**src/rtl/ha_array_accum_if.sv**
```systemverilog
// Handshake and row bus between the half-adder array stage and its serial accumulator.
// The master side drives operands and out_ready. The slave side returns in_ready and the product.
interface ha_array_accum_if #(
   parameter int OUT_W = 16
);
   logic             in_valid;
   logic             in_ready;
   logic [8:0]       ha_array_0_t;
   logic [8:0]       ha_array_1_t;
   logic [8:0]       ha_array_2_t;
   logic [8:0]       ha_array_3_t;
   logic [6:0]       ha_array_0_b;
   logic [6:0]       ha_array_1_b;
   logic [6:0]       ha_array_2_b;
   logic [6:0]       ha_array_3_b;
   logic             out_valid;
   logic             out_ready;
   logic [OUT_W-1:0] product;
   logic             ovf;

   modport master (
      output in_valid, out_ready,
      output ha_array_0_t, ha_array_1_t, ha_array_2_t, ha_array_3_t,
      output ha_array_0_b, ha_array_1_b, ha_array_2_b, ha_array_3_b,
      input  in_ready, out_valid, product, ovf
   );

   modport slave (
      input  in_valid, out_ready,
      input  ha_array_0_t, ha_array_1_t, ha_array_2_t, ha_array_3_t,
      input  ha_array_0_b, ha_array_1_b, ha_array_2_b, ha_array_3_b,
      output in_ready, out_valid, product, ovf
   );
endinterface

```
**src/rtl/ha_array_accum.sv**
```systemverilog
// Serial accumulator for the four half-adder arrays of the approximate 8x8 multiplier.
// A single shared adder folds in one array per cycle, and the result saturates to OUT_W bits.
//
// state | meaning
// IDLE  | ready for an operand set; accept latches all rows and clears acc
// ACC   | add term[idx] each cycle; the add for idx=3 moves to DONE
// DONE  | product/ovf valid and held until out_ready
module ha_array_accum #(
   parameter int ACC_W = 17,
   parameter int OUT_W = 16
) (
   input  logic            clk,
   input  logic            rst,
   ha_array_accum_if.slave bus
);
   typedef enum logic [1:0] {IDLE, ACC, DONE} state_t;

   localparam logic [ACC_W-1:0] SAT_MAX = ACC_W'((64'd1 << OUT_W) - 64'd1);

   state_t           state, state_nxt;
   logic [3:0][8:0]  t_q;
   logic [3:0][6:0]  b_q;
   logic [ACC_W-1:0] acc, acc_sum, row, term;
   logic [1:0]       idx;
   logic [OUT_W-1:0] product_q;
   logic             ovf_q;
   logic             in_ready, accept;

   always_ff @(posedge clk) begin
      if (rst) state <= IDLE;
      else     state <= state_nxt;
   end

   always_comb begin
      state_nxt = state;
      in_ready  = 1'b0;
      case (state)
         IDLE: begin
            in_ready = !rst;
            if (bus.in_valid && !rst) state_nxt = ACC;
         end
         ACC:  if (idx == 2'd3) state_nxt = DONE;
         DONE: if (bus.out_ready) state_nxt = IDLE;
         default: state_nxt = IDLE;
      endcase
   end

   assign accept = in_ready && bus.in_valid;

   // Array k carries weight 4^k, and its b row sits two bits above its t row.
   always_comb begin
      row     = ACC_W'(t_q[idx]) + (ACC_W'(b_q[idx]) << 2);
      term    = row << {idx, 1'b0};
      acc_sum = acc + term;
   end

   always_ff @(posedge clk) begin
      if (rst) begin
         t_q       <= '0;
         b_q       <= '0;
         acc       <= '0;
         idx       <= '0;
         product_q <= '0;
         ovf_q     <= 1'b0;
      end else if (accept) begin
         t_q <= {bus.ha_array_3_t, bus.ha_array_2_t, bus.ha_array_1_t, bus.ha_array_0_t};
         b_q <= {bus.ha_array_3_b, bus.ha_array_2_b, bus.ha_array_1_b, bus.ha_array_0_b};
         acc <= '0;
         idx <= '0;
      end else if (state == ACC) begin
         acc <= acc_sum;
         // idx parks at 3 and is reloaded only by the next accept.
         if (idx != 2'd3) idx <= idx + 2'd1;
         if (idx == 2'd3) begin
            ovf_q     <= (acc_sum > SAT_MAX);
            product_q <= (acc_sum > SAT_MAX) ? {OUT_W{1'b1}} : acc_sum[OUT_W-1:0];
         end
      end
   end

   assign bus.in_ready  = in_ready;
   assign bus.out_valid = (state == DONE);
   assign bus.product   = product_q;
   assign bus.ovf       = ovf_q;
endmodule

```
**src/flat_wrapper.sv**
```systemverilog
// flat-port wrapper written by rule: the top's interface ports become plain ports
module ha_array_accum_flat 
#(
   parameter int ACC_W = 17,
   parameter int OUT_W = 16
)
  (clk, rst, bus_in_valid, bus_out_ready, bus_ha_array_0_t, bus_ha_array_1_t, bus_ha_array_2_t, bus_ha_array_3_t, bus_ha_array_0_b, bus_ha_array_1_b, bus_ha_array_2_b, bus_ha_array_3_b, bus_in_ready, bus_out_valid, bus_product, bus_ovf);
  ha_array_accum_if #(.OUT_W(OUT_W)) bus_i ();
  input  logic clk;
  input  logic rst;
  input wire logic [$bits(bus_i.in_valid)-1:0] bus_in_valid;
  input wire logic [$bits(bus_i.out_ready)-1:0] bus_out_ready;
  input wire logic [$bits(bus_i.ha_array_0_t)-1:0] bus_ha_array_0_t;
  input wire logic [$bits(bus_i.ha_array_1_t)-1:0] bus_ha_array_1_t;
  input wire logic [$bits(bus_i.ha_array_2_t)-1:0] bus_ha_array_2_t;
  input wire logic [$bits(bus_i.ha_array_3_t)-1:0] bus_ha_array_3_t;
  input wire logic [$bits(bus_i.ha_array_0_b)-1:0] bus_ha_array_0_b;
  input wire logic [$bits(bus_i.ha_array_1_b)-1:0] bus_ha_array_1_b;
  input wire logic [$bits(bus_i.ha_array_2_b)-1:0] bus_ha_array_2_b;
  input wire logic [$bits(bus_i.ha_array_3_b)-1:0] bus_ha_array_3_b;
  output wire logic [$bits(bus_i.in_ready)-1:0] bus_in_ready;
  output wire logic [$bits(bus_i.out_valid)-1:0] bus_out_valid;
  output wire logic [$bits(bus_i.product)-1:0] bus_product;
  output wire logic [$bits(bus_i.ovf)-1:0] bus_ovf;
  assign bus_i.in_valid = bus_in_valid;
  assign bus_i.out_ready = bus_out_ready;
  assign bus_i.ha_array_0_t = bus_ha_array_0_t;
  assign bus_i.ha_array_1_t = bus_ha_array_1_t;
  assign bus_i.ha_array_2_t = bus_ha_array_2_t;
  assign bus_i.ha_array_3_t = bus_ha_array_3_t;
  assign bus_i.ha_array_0_b = bus_ha_array_0_b;
  assign bus_i.ha_array_1_b = bus_ha_array_1_b;
  assign bus_i.ha_array_2_b = bus_ha_array_2_b;
  assign bus_i.ha_array_3_b = bus_ha_array_3_b;
  assign bus_in_ready = bus_i.in_ready;
  assign bus_out_valid = bus_i.out_valid;
  assign bus_product = bus_i.product;
  assign bus_ovf = bus_i.ovf;
  ha_array_accum #(.ACC_W(ACC_W), .OUT_W(OUT_W)) u_core (.clk(clk), .rst(rst), .bus(bus_i));
endmodule
```
**config.mk**
```make
export PLATFORM = asap7
export DESIGN_NAME = ha_array_accum_flat
export DESIGN_NICKNAME = d
export VERILOG_FILES = /design/src/rtl/ha_array_accum_if.sv /design/src/rtl/ha_array_accum.sv /design/src/flat_wrapper.sv
export SDC_FILE = /design/constraint.sdc
export NUM_CORES = 1
export LEC_CHECK = 0
export BUFFER_PORTS_ARGS = -buffer_cell BUFx3_ASAP7_75t_R
export CORE_AREA = 0.8 0.8 17.2 19
export CORNER = TC
export CTS_CLUSTER_DIAMETER = 50
export DETAILED_ROUTE_END_ITERATION = 8
export DIE_AREA = 0 0 18 19.8
export GPL_TIMING_DRIVEN = 0
export PLACE_DENSITY = 0.51
export RECOVER_POWER = 25
export SLEW_MARGIN = 15
export SYNTH_ARGS = -nofsm -noshare
export SYNTH_HDL_FRONTEND = slang
export SYNTH_SLANG_ARGS = --single-unit
```
**constraint.sdc**
```tcl
# times in ps, capacitances in fF
create_clock -name clk -period 910 [get_ports clk]
set_input_delay 136.5 -clock clk [delete_from_list [all_inputs] [get_ports clk]]
set_output_delay 136.5 -clock clk [all_outputs]
set_load 1 [all_outputs]
```
==> results by stage, run 1 <==
STA:
- The final count of pins violating max slew is 0.
- The hold violation total from the final report is 0.
- Setup repair after global routing left no endpoint under its margin.
- For the final database, setup skew stands at 5.22 ps.
- For the final routed database, the setup TNS stands at 0 ps.
- Setup violations remaining at the end of the flow were counted as 0.
- Headroom to the max-slew limit came out at 0.746.
- The portion of the clock cycle consumed by the worst path in the final layout is 0.843.
- For the pin with the worst max-slew slack, the measured transition is 81.3 ps.
- The peak clock frequency supported by timing is 1300 MHz.
- The smallest clock period supported by the final layout is computed as 767 ps.

Power:
- The power density normalized to cell area is 2760 nW/um2.
- The leakage power total is 108 nW.
- The switching power of the nets is 0.000101 W.
- The internal cell power is 0.000216 W.
- The share of total power dissipated in the clock network is 0.243.
- The share of total power dissipated in combinational logic is 0.289.
- The worst ir drop on vdd is 0.941 mV.
- Of the total power, the share spent switching nets is 0.320.
- The share of total power in sequential cells is 0.468.

Routing:
- The first detailed-routing pass took 3 iterations.
- The final antenna-violating net count is 0.
- The detailed-route DRC error count is 0.
- After detailed routing, the average wire length per cell comes to 2.44 um.
- The routed layout has 7483 vias.
- In the routed layout, each cell is associated on average with a via count of 7.43.
- The routed wire length is 2460 um.
- The DRC marker count from the first detailed-route iteration is 165.

Clocking:
- Gates resized during post-CTS repair numbered 0.
- The clock tree synthesis step divided the H-tree into 3 levels.
- Clock latency on the worst-skew pair, taken at its later pin, is 71 ps.
- The total clock sinks is 102.
- Buffers inserted to repair hold after CTS numbered 0.
- The clock input transition at the sequential cells of the worst setup and hold paths is 33 ps.
- The clock passes through at most 2 buffers.
- CTS placed an instance of BUFx4_ASAP7_75t_R at the clock tree root.
- Once the clock tree was built, the setup fixing pass inserted 0 buffers.
- The CTS tree is built.
- The number of CTS-inserted buffers is 9.

GRT:
- The maximum number of pins on one net before global-route repair is 17.
- In the global route stage, overall resource usage came out at 0.0842.
- The first global-routing pass estimated 3740 um of wire.
- The number of global-route vias before repair was 7024.
- The leftover overflow at the end of global routing is 0.

Synthesis:
- Of the post-synthesis cell area, the dominant cell type holds 0.292.
- By area the synthesized netlist is led by DFFHQNx1_ASAP7_75t_R, OA211x2_ASAP7_75t_R, NAND2x1_ASAP7_75t_R.
- Synthesis inferred 102 register bits.
- For this run, the number of Yosys warnings is 1.
- The prevailing post-synth register cell is DFFHQNx1_ASAP7_75t_R.
- Synthesis produced 772 cells.
- The sequential fraction of the synthesis area is 0.292.
- In this run the mean area of a mapped cell was 0.132 um2.
- The number of nets in the synthesized netlist is 846.
- In the synthesized netlist the async set-or-reset flop fraction comes to 0.
- The number of library cell types mapped by synthesis is 46.
- The most area-hungry cell type in the Yosys netlist is DFFHQNx1_ASAP7_75t_R.
- The netlist area before placement is 102 um2.

Floorplanning:
- The effective utilization at floorplan is 0.344.
- After floorplanning, the core was sized to cover 296 um2.
- The placement row count is 67.
- The die covers 356 um2.
- The number of placed I/O pins is 87.
- The horizontal die dimension is 18 um.
- Measured along the y axis, the die boundary spans 19.8 um.

Placement:
- The congestion estimate from routability-driven global placement came to 0.575.
- Summing all placed instances gives a cell area of 113 um2.
- Detailed placement ended at an HPWL of 1980 um.
- Input and output buffers added on the ports amount to 85.

Setup path:
- Following the worst setup path forward leads to its endpoint at u_core.bus.product[12].
- The worst setup path is captured at a flip-flop.
- STA classifies the critical path startpoint as a flip-flop.
- The reg-to-reg setup timing slack is 143 ps.
- The startpoint of the most critical register-to-register path is u_core.idx[1].
- The data arrival time at the worst-slack endpoint is 826 ps.
- The endpoint identified for the worst register-to-register timing path is u_core.bus.product[12].
- The largest driver fanout on the critical path is 10.
- The data required time at the worst endpoint is 969 ps.
- The cell depth of the worst flop-to-flop path is 21.
- The startpoint-to-endpoint class of the critical path is reg -> reg.
- The launching element of the worst setup path is u_core.idx[1].

Cells and area:
- In the final design database the tool counted 942 nets.
- The number of diodes is 0.
- In the final layout, the share of cells above drive strength 1 is 0.517.
- The area added between synthesis and finish is 12.6%.
- The final standard cell area without fillers is 115 um2.
- The top cell types in the final layout, fill and taps aside, are OA211x2_ASAP7_75t_R, DFFHQNx1_ASAP7_75t_R, NAND2x1_ASAP7_75t_R.
- The most common library cell in the layout ignoring fill and taps is OA211x2_ASAP7_75t_R.

Hold path:
- The path class of the tightest hold or removal check is reg -> reg.
- The worst min-delay path startpoint is u_core.bus.product[8].

Run status:
- The flow ran to the end, and the final reports show no timing, DRC or antenna violations.

Job:
- The reported max-cap violation count is 0.
-- how the worst min path moves through the flow --
stage | cells past startpoint | to | slack [ps]
after floorplan | 1 | u_core.bus.product[10] | 59
after global placement | 1 | u_core.bus.product[2] | 61
after detailed placement | 1 | u_core.bus.product[2] | 62
after CTS | 1 | u_core.bus.product[2] | 62
after global routing | 1 | u_core.bus.product[8] | 65
final | 1 | u_core.bus.product[8] | 62
-- logic make-up after synthesis --
family | count (synthesis) | synth area share
AOI/OAI and AO/OA | 267 | 0.360
and+or+nand+nor | 241 | 0.215
buffers and inverters | 127 | 0.0767
DFF | 102 | 0.292
xor gates and xnor gates | 23 | 0.0362
adders and majority gates | 12 | 0.0197
-- through the flow --
stage                     cells  worst slack [ps]  utilization  hold WS (ps)  total power, W
final                      1007               143        0.388          62.2        0.000317
after global routing       1007               112        0.388          64.8        0.000327
after CTS                  1007               151        0.389          62.0        0.000319
after detailed placement    991               154        0.383          61.8        0.000246
after global placement      991               156        0.383          61.3        0.000246
after floorplan             772               221            -          58.8        0.000228
-- metal layers --
metal / routed length, um / vias to the layer above / GRT usage / part of all wire
M4: 102 / 55 / 0.0162 / 0.042
M2: 1040 / 4193 / 0.190 / 0.42
M6: 0 / 0 / 0 / 0
M3: 1270 / 275 / 0.182 / 0.52
M7: 0 / - / 0 / 0
M1: - / 2960 / - / -
M5: 45 / 0 / 0.0171 / 0.018
-- power groups by stage --
stage	combinational, W	clock, W	sequential, W
after global routing	0.0000963	0.0000819	0.000149
after detailed placement	0.0000919	0	0.000154
after global placement	0.0000918	0	0.000154
after CTS	0.0000921	0.0000785	0.000148
after floorplan	0.0000752	0	0.000153
final	0.0000918	0.0000771	0.000148
-- registers in the layout, indices dropped and copies added (netlist names) --
register / cells
u_core.t_q: 36
u_core.bus.ovf: 1
u_core.state: 2
u_core.acc: 17
u_core.bus.product: 16
u_core.idx: 2
u_core.b_q: 28
-- cell usage after synthesis (2+ instances only) --
| cell type | count |
|---|---|
| OA211x2_ASAP7_75t_R | 106 |
| DFFHQNx1_ASAP7_75t_R | 102 |
| NAND2x1_ASAP7_75t_R | 74 |
| INVx1_ASAP7_75t_R | 69 |
| OR2x2_ASAP7_75t_R | 44 |
| AND2x2_ASAP7_75t_R | 43 |
| BUFx2_ASAP7_75t_R | 41 |
| AO211x2_ASAP7_75t_R | 25 |
| OA21x2_ASAP7_75t_R | 25 |
| AO21x1_ASAP7_75t_R | 24 |
| AOI211x1_ASAP7_75t_R | 21 |
| AND3x1_ASAP7_75t_R | 17 |
| OR3x1_ASAP7_75t_R | 17 |
| NOR2x1_ASAP7_75t_R | 15 |
| XNOR2x2_ASAP7_75t_R | 14 |
| AND4x1_ASAP7_75t_R | 10 |
| OAI21x1_ASAP7_75t_R | 10 |
| AOI21x1_ASAP7_75t_R | 9 |
| OR4x1_ASAP7_75t_R | 9 |
| XOR2x2_ASAP7_75t_R | 9 |
| AOI221x1_ASAP7_75t_R | 8 |
| OA31x2_ASAP7_75t_R | 8 |
| AO22x1_ASAP7_75t_R | 6 |
| AOI22x1_ASAP7_75t_R | 6 |
| BUFx6f_ASAP7_75t_R | 6 |
| FAx1_ASAP7_75t_R | 6 |
| MAJx2_ASAP7_75t_R | 6 |
| AO32x1_ASAP7_75t_R | 5 |
| BUFx3_ASAP7_75t_R | 5 |
| OR5x1_ASAP7_75t_R | 5 |
| AO221x1_ASAP7_75t_R | 3 |
| AO31x2_ASAP7_75t_R | 3 |
| INVx2_ASAP7_75t_R | 3 |
| NAND3x1_ASAP7_75t_R | 3 |
| BUFx4f_ASAP7_75t_R | 2 |
| OA33x2_ASAP7_75t_R | 2 |
| OAI22x1_ASAP7_75t_R | 2 |
-- worst max-delay path, stage by stage (launching register included) --
cell and delay (ps):
DFFHQNx1_ASAP7_75t_R 64, BUFx2_ASAP7_75t_R 37, BUFx3_ASAP7_75t_R 34, NAND2x1_ASAP7_75t_R 10
OA211x2_ASAP7_75t_R 37, NOR2x1_ASAP7_75t_R 20, INVx2_ASAP7_75t_R 19, FAx1_ASAP7_75t_R 82
NAND2x1_ASAP7_75t_R 27, OA211x2_ASAP7_75t_R 31, INVx1_ASAP7_75t_R 14, FAx1_ASAP7_75t_R 31
FAx1_ASAP7_75t_R 39, INVx1_ASAP7_75t_R 23, FAx1_ASAP7_75t_R 30, MAJx2_ASAP7_75t_R 39
MAJx2_ASAP7_75t_R 30, OR3x1_ASAP7_75t_R 35, AO211x2_ASAP7_75t_R 27, OA21x2_ASAP7_75t_R 28
XOR2x2_ASAP7_75t_R 52, OA31x2_ASAP7_75t_R 36
-- cell type report --
type | count | area [um2]
timing repair buffer | 85 | 7.19
clock inverter | 3 | 0.525
fill | 1587 | 181
tap | 134 | 3.91
multi-input combinational | 543 | 64.3
inverter | 73 | 3.28
sequential | 102 | 29.7
clock buffer | 13 | 1.39
buffer | 54 | 4.42
Power figures use the tool's default switching activity.
==> run 2: changes to the inputs <==
--- a/config.mk
+++ b/config.mk
@@ -5,14 +5,15 @@
 export SDC_FILE = /design/constraint.sdc
 export NUM_CORES = 1
 export LEC_CHECK = 0
+export ABC_AREA = 1
 export BUFFER_PORTS_ARGS = -buffer_cell BUFx3_ASAP7_75t_R
-export CORE_AREA = 0.8 0.8 17.2 19
+export CORE_AREA = 0.8 0.8 17.6 19.5
 export CORNER = TC
 export CTS_CLUSTER_DIAMETER = 50
 export DETAILED_ROUTE_END_ITERATION = 8
-export DIE_AREA = 0 0 18 19.8
+export DIE_AREA = 0 0 18.4 20.3
 export GPL_TIMING_DRIVEN = 0
-export PLACE_DENSITY = 0.51
+export PLACE_DENSITY = 0.52
 export RECOVER_POWER = 25
 export SLEW_MARGIN = 15
 export SYNTH_ARGS = -nofsm -noshare
==> constraint.sdc (replaced) <==
# times in ps, capacitances in fF
create_clock -name clk -period 675 [get_ports clk]
set_input_delay 101.25 -clock clk [delete_from_list [all_inputs] [get_ports clk]]
set_output_delay 101.25 -clock clk [all_outputs]
set_load 1 [all_outputs]
==> results by stage, run 2 <==
Run status:
- The flow ran to the end, and the final reports show no timing, DRC or antenna violations.

Routing:
- The total vias in the final route was 7588 (+1.4%).
- The detailed-routing wirelength on M2 is 1000 um (-3.4%).
- The number of iterations in the first detailed-routing pass is 3 (unchanged).
- The routed wire length was 2410 um (-1.8%).
- The final antenna-violating net count is 0 (unchanged).
- The detailed-route DRC error count is 0 (unchanged).
- The mean number of vias per cell came to 6.56 (-12%).
- The detailed-routed wire length on M4 is 93 um (-8.8%).
- The DRC marker count from the first detailed-route iteration was 99 (-40%).
- The wire length on M3 is 1250 um (-1.6%).
- The post-detailed-route wirelength per cell is 2.09 um (-14%).

Synthesis:
- The most area-hungry cell type in the Yosys netlist is DFFHQNx1_ASAP7_75t_R.
- The synthesized-area fraction occupied by ao, oa, aoi and oai cells is 0.325 (-0.0355).
- The netlist area before placement is 107 um2 (+4.9%).
- The most common cell in the synthesized netlist is NOR2x1_ASAP7_75t_R.
- The proportion of netlist area held by the largest area contributor was 0.278 (-0.0138).
- The most used flip-flop cell after synthesis is DFFHQNx1_ASAP7_75t_R.
- The warning count from the yosys run is 1 (unchanged).
- The total nets after synthesis was 966 (+14%).
- The largest family of logic cells by synthesized area is compound AO/OA/AOI/OAI gates.
- The share of flip-flops with an asynchronous set or reset after synthesis is 0 (unchanged).
- The gate count of the mapped netlist is 892 (+16%).
- The parity-gate share of the synthesized area counting xor and xnor cells was 0.0270 (-0.00921).
- Sorting the synthesized cells by area gives the leading types as DFFHQNx1_ASAP7_75t_R, AOI21x1_ASAP7_75t_R, NOR2x1_ASAP7_75t_R.
- The average cell area after synthesis was 0.120 um2 (-9.2%).
- The sequential fraction of the synthesis area is 0.278 (-0.0138).
- The arithmetic-cell share of the synthesized area counting full adders, half adders and majority gates is 0.0139 (-0.00584).
- The basic-gate share of the synthesized area counting and, or, nand and nor cells was 0.264 (+0.0492).
- The number of synthesized register bits is 102 (unchanged).
- By count the netlist is led by NOR2x1_ASAP7_75t_R, INVx1_ASAP7_75t_R, DFFHQNx1_ASAP7_75t_R.
- The number of library cell types mapped by synthesis came to 33 (-28%).

Cells and area:
- Leaving out fill and tap cells, the most frequent cell in the layout is NOR2x1_ASAP7_75t_R.
- The register containing the most flip-flops in the final layout is u_core.t_q.
- The largest registers in the layout are u_core.t_q x36, u_core.b_q x28, u_core.acc x17.
- The area of all sequential standard cells is 29.7 um2 (unchanged).
- The post-route core utilization is 0.395 (+0.00737).
- The final standard cell count with taps included and fillers excluded is 1157 (+15%).
- The number of nets in the final layout is 1088 (+15%).
- The area occupied by multi-input gates was 67.5 um2 (+4.9%).
- The area added between synthesis and finish is 15.2%.
- The number of filler cells placed in the layout is 1669 (+5.2%).
- The fraction of final layout cells sized beyond drive strength 1 is 0.336 (-0.181).
- The number of diodes is 0 (unchanged).
- The library cells used most frequently in the layout, excluding fill and tap cells, are NOR2x1_ASAP7_75t_R, INVx1_ASAP7_75t_R, DFFHQNx1_ASAP7_75t_R.
- The flip-flop count of the largest register, all copies and words added is 36 (unchanged).

Power:
- The share of total power in sequential cells came to 0.431 (-0.037).
- The clock share of power is 0.270 (+0.027).
- The switching share of power came to 0.325 (+0.00514).
- The leakage power total is 117 nW (+8.4%).
- The power density normalized to cell area is 3750 nW/um2 (+36%).
- The share of total power in combinational logic is 0.299 (+0.010).
- The worst ir drop on vdd came to 1.09 mV (+16%).
- The internal cell power is 0.000312 W (+45%).
- The switching power of the nets was 0.000150 W (+48%).

STA:
- The worst hold slack after final layout is 47.5 ps (-14.7 ps).
- The time the worst path needs with I/O delays and setup is 647 ps (-120 ps).
- The transition time at the pin with the least slew margin is 92.2 ps (+10.9 ps).
- The setup skew after layout is 4.88 ps (-0.335 ps).
- The portion of the clock cycle consumed by the worst path in the final layout is 0.958 (+0.115).
- The hold violation total from the final report is 0 (unchanged).
- The peak clock frequency supported by timing is 1550 MHz (+19%).
- The final count of pins violating max slew is 0 (unchanged).
- The final worst slack came to 28.3 ps (-115 ps).
- The total of endpoints with negative setup slack in the final report came to 0 (unchanged).
- The post-route setup TNS is 0 ps (unchanged).
- The worst slew margin relative to its limit is 0.712 (-0.0340).

Clocking:
- The total clock sinks is 102 (unchanged).
- The number of buffers inserted by hold repair at cts is 0 (unchanged).
- TritonCTS built the clock tree.
- The maximum level of the CTS H-tree is 3 (unchanged).
- The clock root buffer master is BUFx4_ASAP7_75t_R.
- The clock insertion delay at the later pin of the skew report is 71 ps (about the same).
- The number of buffers on the longest clock path came to 2 (unchanged).
- The number of CTS-inserted buffers came to 9 (unchanged).
- The clock input transition at the sequential cells of the worst setup and hold paths came to 31 ps (-2 ps).

Setup path:
- STA classifies the critical path startpoint as a flip-flop.
- The endpoint class of the critical path is a flip-flop.
- The dominant cell type by count on the critical path is FAx1_ASAP7_75t_R.
- The critical path's largest stage delay is 65 ps (-18 ps).
- The data required time at the worst endpoint was 731 ps (-238 ps).
- The top cell family by delay on the critical path is adder cells.
- Walking the worst path, the cells encountered are BUFx12 -> INVx11 -> BUFx12f -> NOR2x1 -> OAI21x1 -> NAND2x1 -> AND2x4 -> FAx1 -> AO22x2 -> OR2x2 -> FAx1 -> FAx1 -> INVx1 -> FAx1 -> BUFx3 -> OAI21x1 -> AOI21x1 -> NOR2x1 -> NAND3x1 -> NAND3x1 -> AOI21x1 -> BUFx6f -> AOI21x1.
- The count of buffer and inverter cells on the critical path came to 6 (+1).
- The startpoint-to-endpoint class of the critical path is reg -> reg.
- The data arrival time at the worst-slack endpoint came to 702 ps (-124 ps).
- The largest driver fanout on the critical path is 8 (-2).
- The largest individual stage delay along the critical path comes from the cell DFFHQNx1_ASAP7_75t_R.

Floorplanning:
- The placement row count is 69 (+3.0%).
- The effective utilization at floorplan came to 0.343 (-0.00135).
- The y dimension of the die is 20.3 um (+2.5%).
- The number of placed I/O pins is 87 (unchanged).
- The horizontal die dimension is 18.4 um (+2.2%).
- The full die area is 374 um2 (+4.8%).
- The core box area is 312 um2 (+5.4%).

Job:
- The reported max-cap violation count is 0 (unchanged).

Placement:
- The routability-driven placement congestion ratio came to 0.567 (-1.4%).
- The count of input and output buffers is 85 (unchanged).
- The total placed cells including tap cells is 1115 (+13%).
- The placement-stage worst setup slack came to -60.4 ps (-214 ps).
- The total half-perimeter wirelength after legalization and detailed placement is 1970 um (-0.13%).

GRT:
- The maximum number of pins on one net before global-route repair is 17 (unchanged).
- The number of global-route vias before repair is 7327 (+4.3%).
- The leftover overflow at the end of global routing is 0 (unchanged).
- The aggregate global-route resource usage came to 0.0811 (-0.00308).
- The wire length of the first global-routing pass came to 3770 um (+0.72%).

Hold path:
- The worst hold path class is in -> reg.
## run 2: cell types whose count changed after synthesis, moves of 25 or more
cell and change:
OA211x2_ASAP7_75t_R -66, OAI21x1_ASAP7_75t_R +67, NOR2x1_ASAP7_75t_R +100, AO211x2_ASAP7_75t_R -25, INVx1_ASAP7_75t_R +37, AOI21x1_ASAP7_75t_R +88, OR2x2_ASAP7_75t_R -41
## run 2: what timing repair did
action | 4_1_cts | 5_1_grt
endpoints found under the hold margin | 0 | 0
gates cloned | 0 | 1
resized for setup | 6 | 10
pin swaps | 6 | 15
endpoints found under the setup margin | 17 | 17
setup buffers | 5 | 20
## run 2: stage by stage
step           area, um2  total power [W]
2_1_floorplan        107         0.000317
3_3_place_gp         118         0.000341
3_5_place_dp         118         0.000341
4_1_cts              121         0.000461
5_1_grt              123         0.000477
6_report             123         0.000463
## run 2: layer usage
metal  vias to the layer above  share of wire  GRT usage
M1                        3145              -          -
M2                        4164           0.42      0.177
M3                         206           0.52      0.177
M4                          73          0.039     0.0178
M5                           0          0.028     0.0191
M6                           0              0          0
M7                           -              0          0
## run 2: final cells by class
cell class | count | share of cell area
Buffer | 46 | 0.0396
Multi-Input combinational cell | 630 | 0.548
Clock inverter | 2 | 0.00142
Sequential cell | 102 | 0.241
Tap cell | 138 | 0.0327
Inverter | 114 | 0.0432
Clock buffer | 14 | 0.0169
Timing Repair Buffer | 111 | 0.0773
## run 2: path summary, 6_finish.rpt
kind                             from                    end  slack, ps  depth (start not counted)
setup / recovery        u_core.idx[0]  u_core.bus.product[1]         28                         23
hold / removal    bus_ha_array_0_t[5]          u_core.t_q[5]         48                          3
setup reg to reg        u_core.idx[0]  u_core.bus.product[1]         28                         23
hold reg to reg        u_core.b_q[22]         u_core.b_q[22]         54                          1
## run 2: worst min-delay path, cell delays in order
cell                 delay, ps
BUFx3_ASAP7_75t_R           14
OAI21x1_ASAP7_75t_R         11
AOI21x1_ASAP7_75t_R          9
## run 2: power groups by stage
stage | Clock (W) | Sequential (W) | Combinational [W]
after floorplan | 0 | 0.000206 | 0.000111
after global placement | 0 | 0.000208 | 0.000133
after detailed placement | 0 | 0.000207 | 0.000133
after CTS | 0.000127 | 0.000200 | 0.000135
after global routing | 0.000131 | 0.000200 | 0.000146
final | 0.000125 | 0.000199 | 0.000138
## run 2: cells by family after synthesis
kind of cell / count (synthesis)
adder cells (fa/ha/maj): 8
XOR/XNOR: 18
buffers and inverters: 160
AO/OA/AOI/OAI: 315
AND/OR/NAND/NOR: 289
flip-flops: 102
==> run 3: changes to the inputs <==
--- a/config.mk
+++ b/config.mk
@@ -13,7 +13,8 @@
 export DETAILED_ROUTE_END_ITERATION = 8
 export DIE_AREA = 0 0 18.4 20.3
 export GPL_TIMING_DRIVEN = 0
-export PLACE_DENSITY = 0.52
+export MAX_ROUTING_LAYER = M5
+export PLACE_DENSITY = 0.61
 export RECOVER_POWER = 25
 export SLEW_MARGIN = 15
 export SYNTH_ARGS = -nofsm -noshare
==> constraint.sdc (replaced) <==
# times in ps, capacitances in fF
create_clock -name clk -period 640 [get_ports clk]
set_input_delay 96 -clock clk [delete_from_list [all_inputs] [get_ports clk]]
set_output_delay 96 -clock clk [all_outputs]
set_load 1 [all_outputs]
==> results by stage, run 3 (synthesized netlist as in run 2, its figures left out) <==
Routing:
- The number of iterations in the first detailed-routing pass is 2 (-1).
- The mean number of vias per cell is 6.51 (-0.67%).
- The detailed-routed wire length on M4 is 96 um (+3.2%).
- The detailed-routing wirelength on M2 was 961 um (-4.2%).
- The total vias in the final route is 7537 (-0.67%).
- The final antenna-violating net count is 0 (unchanged).
- The wire length on M3 is 1240 um (-1.2%).
- The detailed-route DRC error count is 0 (unchanged).
- The routed wire length is 2360 um (-2.2%).
- The DRC marker count from the first detailed-route iteration is 94 (-5.1%).
- The post-detailed-route wirelength per cell is 2.04 um (-2.2%).

STA:
- Setup repair after global routing could not meet its margin everywhere.
- The total of endpoints with negative setup slack in the final report is 5 (+5).
- The hold violation total from the final report was 0 (unchanged).
- The portion of the clock cycle consumed by the worst path in the final layout is 1.00 (+0.0447).
- The setup skew after layout is 6.02 ps (+1.14 ps).
- The transition time at the pin with the least slew margin is 85.5 ps (-6.75 ps).
- The worst slew margin relative to its limit is 0.733 (+0.0211).
- The final count of pins violating max slew is 0 (unchanged).
- The final worst slack is -1.78 ps (-30.1 ps).
- The time the worst path needs with I/O delays and setup is 642 ps (-4.94 ps).
- The peak clock frequency supported by timing is 1560 MHz (+0.77%).

GRT:
- The wire length of the first global-routing pass is 3740 um (-0.61%).
- The aggregate global-route resource usage is 0.104 (+0.0226).
- The maximum number of pins on one net before global-route repair is 20 (+3).
- The number of global-route vias before repair came to 7326 (-0.014%).
- The leftover overflow at the end of global routing is 0 (unchanged).

Cells and area:
- The top cell types in the final layout, fill and taps aside, are NOR2x1_ASAP7_75t_R, INVx1_ASAP7_75t_R, DFFHQNx1_ASAP7_75t_R.
- The number of filler cells placed in the layout is 1620 (-2.9%).
- The fraction of final layout cells sized beyond drive strength 1 came to 0.340 (+0.00393).
- The final standard cell count with taps included and fillers excluded is 1157 (unchanged).
- The flip-flop count of the largest register, all copies and words added is 36 (unchanged).
- The largest registers in the layout are u_core.t_q x36, u_core.b_q x28, u_core.acc x17.
- The number of diodes is 0 (unchanged).
- The library cell used most frequently in the layout, excluding fill and tap cells, is NOR2x1_ASAP7_75t_R.
- The post-route core utilization is 0.397 (+0.00224).
- More flip-flops sit in one register than any other, and that register is u_core.t_q.
- The number of nets in the final layout is 1089 (+0.092%).
- The area added between synthesis and finish is 15.9%.
- The final standard cell area without fillers came to 124 um2 (+0.57%).

Setup path:
- The worst setup path is captured at a flip-flop.
- The data required time at the worst endpoint came to 696 ps (-35 ps).
- The worst setup path is launched from a flip-flop.
- The data arrival time at the worst-slack endpoint is 697 ps (-5 ps).
- By instance count, the cell type seen most on the critical path is FAx1_ASAP7_75t_R.
- The cell family contributing the most delay on the critical path is buffers and inverters.
- The slowest stage of the critical path is the DFFHQNx1_ASAP7_75t_R cell.
- The count of buffer and inverter cells on the critical path is 7 (+1).
- The critical path's largest stage delay came to 59 ps (-5 ps).
- The setup path with the least slack is of type reg -> reg.
- The largest driver fanout on the critical path was 7 (-1).
- The signal on the critical path passes through BUFx12 -> BUFx12f -> BUFx12f -> AND3x4 -> AO21x1 -> AO21x1 -> AND2x2 -> AO21x1 -> NAND2x1 -> FAx1 -> INVx1 -> FAx1 -> FAx1 -> INVx1 -> FAx1 -> INVx1 -> AOI21x1 -> OAI21x1 -> NAND3x1 -> NOR2x1 -> OAI21x1 -> AOI21x1 -> BUFx6f -> AOI21x1.

Floorplanning:
- The core box area is 312 um2 (unchanged).
- The horizontal die dimension is 18.4 um (unchanged).
- The full die area was 374 um2 (unchanged).
- The placement row count came to 69 (unchanged).
- The effective utilization at floorplan is 0.343 (unchanged).
- The y dimension of the die is 20.3 um (unchanged).
- The number of placed I/O pins is 87 (unchanged).

Clocking:
- The maximum level of the CTS H-tree is 3 (unchanged).
- The number of CTS-inserted buffers was 9 (unchanged).
- The number of buffers on the longest clock path is 2 (unchanged).
- The clock insertion delay at the later pin of the skew report is 71 ps (about the same).
- The clock input transition at the sequential cells of the worst setup and hold paths came to 34 ps (+3 ps).
- TritonCTS built the clock tree.
- The tree is rooted in a BUFx4_ASAP7_75t_R.
- The total clock sinks came to 102 (unchanged).

Power:
- The worst ir drop on vdd is 1.49 mV (+36%).
- The leakage power total is 118 nW (+1.0%).
- The power density normalized to cell area came to 3870 nW/um2 (+3.1%).

Placement:
- The total half-perimeter wirelength after legalization and detailed placement was 1920 um (-2.9%).
- The routability-driven placement congestion ratio is 0.609 (+7.3%).
- The total placed cells including tap cells is 1115 (unchanged).
- The count of input and output buffers was 85 (unchanged).
- The instance area at placement came to 119 um2 (+0.59%).

Hold path:
- In this run the worst hold path is classified as in -> reg.

Run status:
- The flow ran to the end, but the final reports show violations.
- The checks that failed: negative setup slack.

Job:
- The reported max-cap violation count is 0 (unchanged).
==> run 3: changes by cell type in the layout (fill, tap and decap cells not counted), moves of 2 or more <==
cell                 before  now
BUFx3_ASAP7_75t_R        97   99
BUFx10_ASAP7_75t_R        3    1
BUFx12f_ASAP7_75t_R       5    7
NOR2x2_ASAP7_75t_R        6   11
BUFx6f_ASAP7_75t_R        6    4
BUFx2_ASAP7_75t_R        48   46
NOR2x1_ASAP7_75t_R      114  109
==> run 3: per-layer routing <==
layer  vias to the layer above  track usage  share of wire
M1                        3146            -              -
M2                        4100        0.172           0.41
M3                         236        0.176           0.52
M4                          55       0.0167          0.041
M5                           0       0.0191          0.028
M6                           0            -              0
M7                           -            -              0
==> run 3: metrics by stage <==
stage               hold slack [ps]  TNS (ps)  power [W]  setup WS, ps
detailed placement             54.9     -1054   0.000361         -75.1
finish                         41.5     -3.97   0.000480         -1.78
CTS                            38.5      -164   0.000480         -13.0
global route                   35.4      -429   0.000495         -28.9
floorplan                      52.4     -30.8   0.000336         -3.08
global placement               54.8      -952   0.000360         -69.1
==> run 3: worst register-to-register path: stages, from the launching register on <==
cell and delay [ps]:
DFFHQNx1_ASAP7_75t_R 59, BUFx12_ASAP7_75t_R 32, BUFx12f_ASAP7_75t_R 29, BUFx12f_ASAP7_75t_R 21, AND3x4_ASAP7_75t_R 26, AO21x1_ASAP7_75t_R 22, AO21x1_ASAP7_75t_R 23, AND2x2_ASAP7_75t_R 20
AO21x1_ASAP7_75t_R 28, NAND2x1_ASAP7_75t_R 20, FAx1_ASAP7_75t_R 22, INVx1_ASAP7_75t_R 21, FAx1_ASAP7_75t_R 30, FAx1_ASAP7_75t_R 35, INVx1_ASAP7_75t_R 25, FAx1_ASAP7_75t_R 35
INVx1_ASAP7_75t_R 21, AOI21x1_ASAP7_75t_R 16, OAI21x1_ASAP7_75t_R 16, NAND3x1_ASAP7_75t_R 23, NOR2x1_ASAP7_75t_R 20, OAI21x1_ASAP7_75t_R 19, AOI21x1_ASAP7_75t_R 21, BUFx6f_ASAP7_75t_R 29
AOI21x1_ASAP7_75t_R 15
==> run 3: repair_timing <==
action                     CTS  global route
gates cloned                 1             0
pin swaps                   17            22
hold buffers                 0             0
resized for setup            9             3
setup endpoints to repair   19            21
setup buffers               17            12
==> run 3: worst paths after layout <==
check | depth (start not counted) | to | slack, ps | from
max | 24 | u_core.bus.product[1] | -2 | u_core.idx[0]
min | 3 | u_core.t_q[5] | 42 | bus_ha_array_0_t[5]
max reg2reg | 24 | u_core.bus.product[1] | -2 | u_core.idx[0]
min reg2reg | 1 | u_core.b_q[22] | 54 | u_core.b_q[22]
==> run 3: cell type report <==
type	instances	area [um2]	share of cell area
well taps	138	4.02	0.0325
repair buffers	113	9.68	0.0781
clock inverters	4	0.642	0.00518
inverters	114	5.32	0.0429
clock buffers	11	1.56	0.0126
flip-flops and latches	102	29.7	0.240
plain buffers	45	5.10	0.0412
multi-input cells	630	67.9	0.548
==> run 3: report_power, final <==
group / total, W / internal [W] / switching (W)
logic: 0.000147 / 0.0000635 / 0.0000832
clock network: 0.000123 / 0.0000519 / 0.0000708
registers: 0.000211 / 0.000201 / 0.00000926
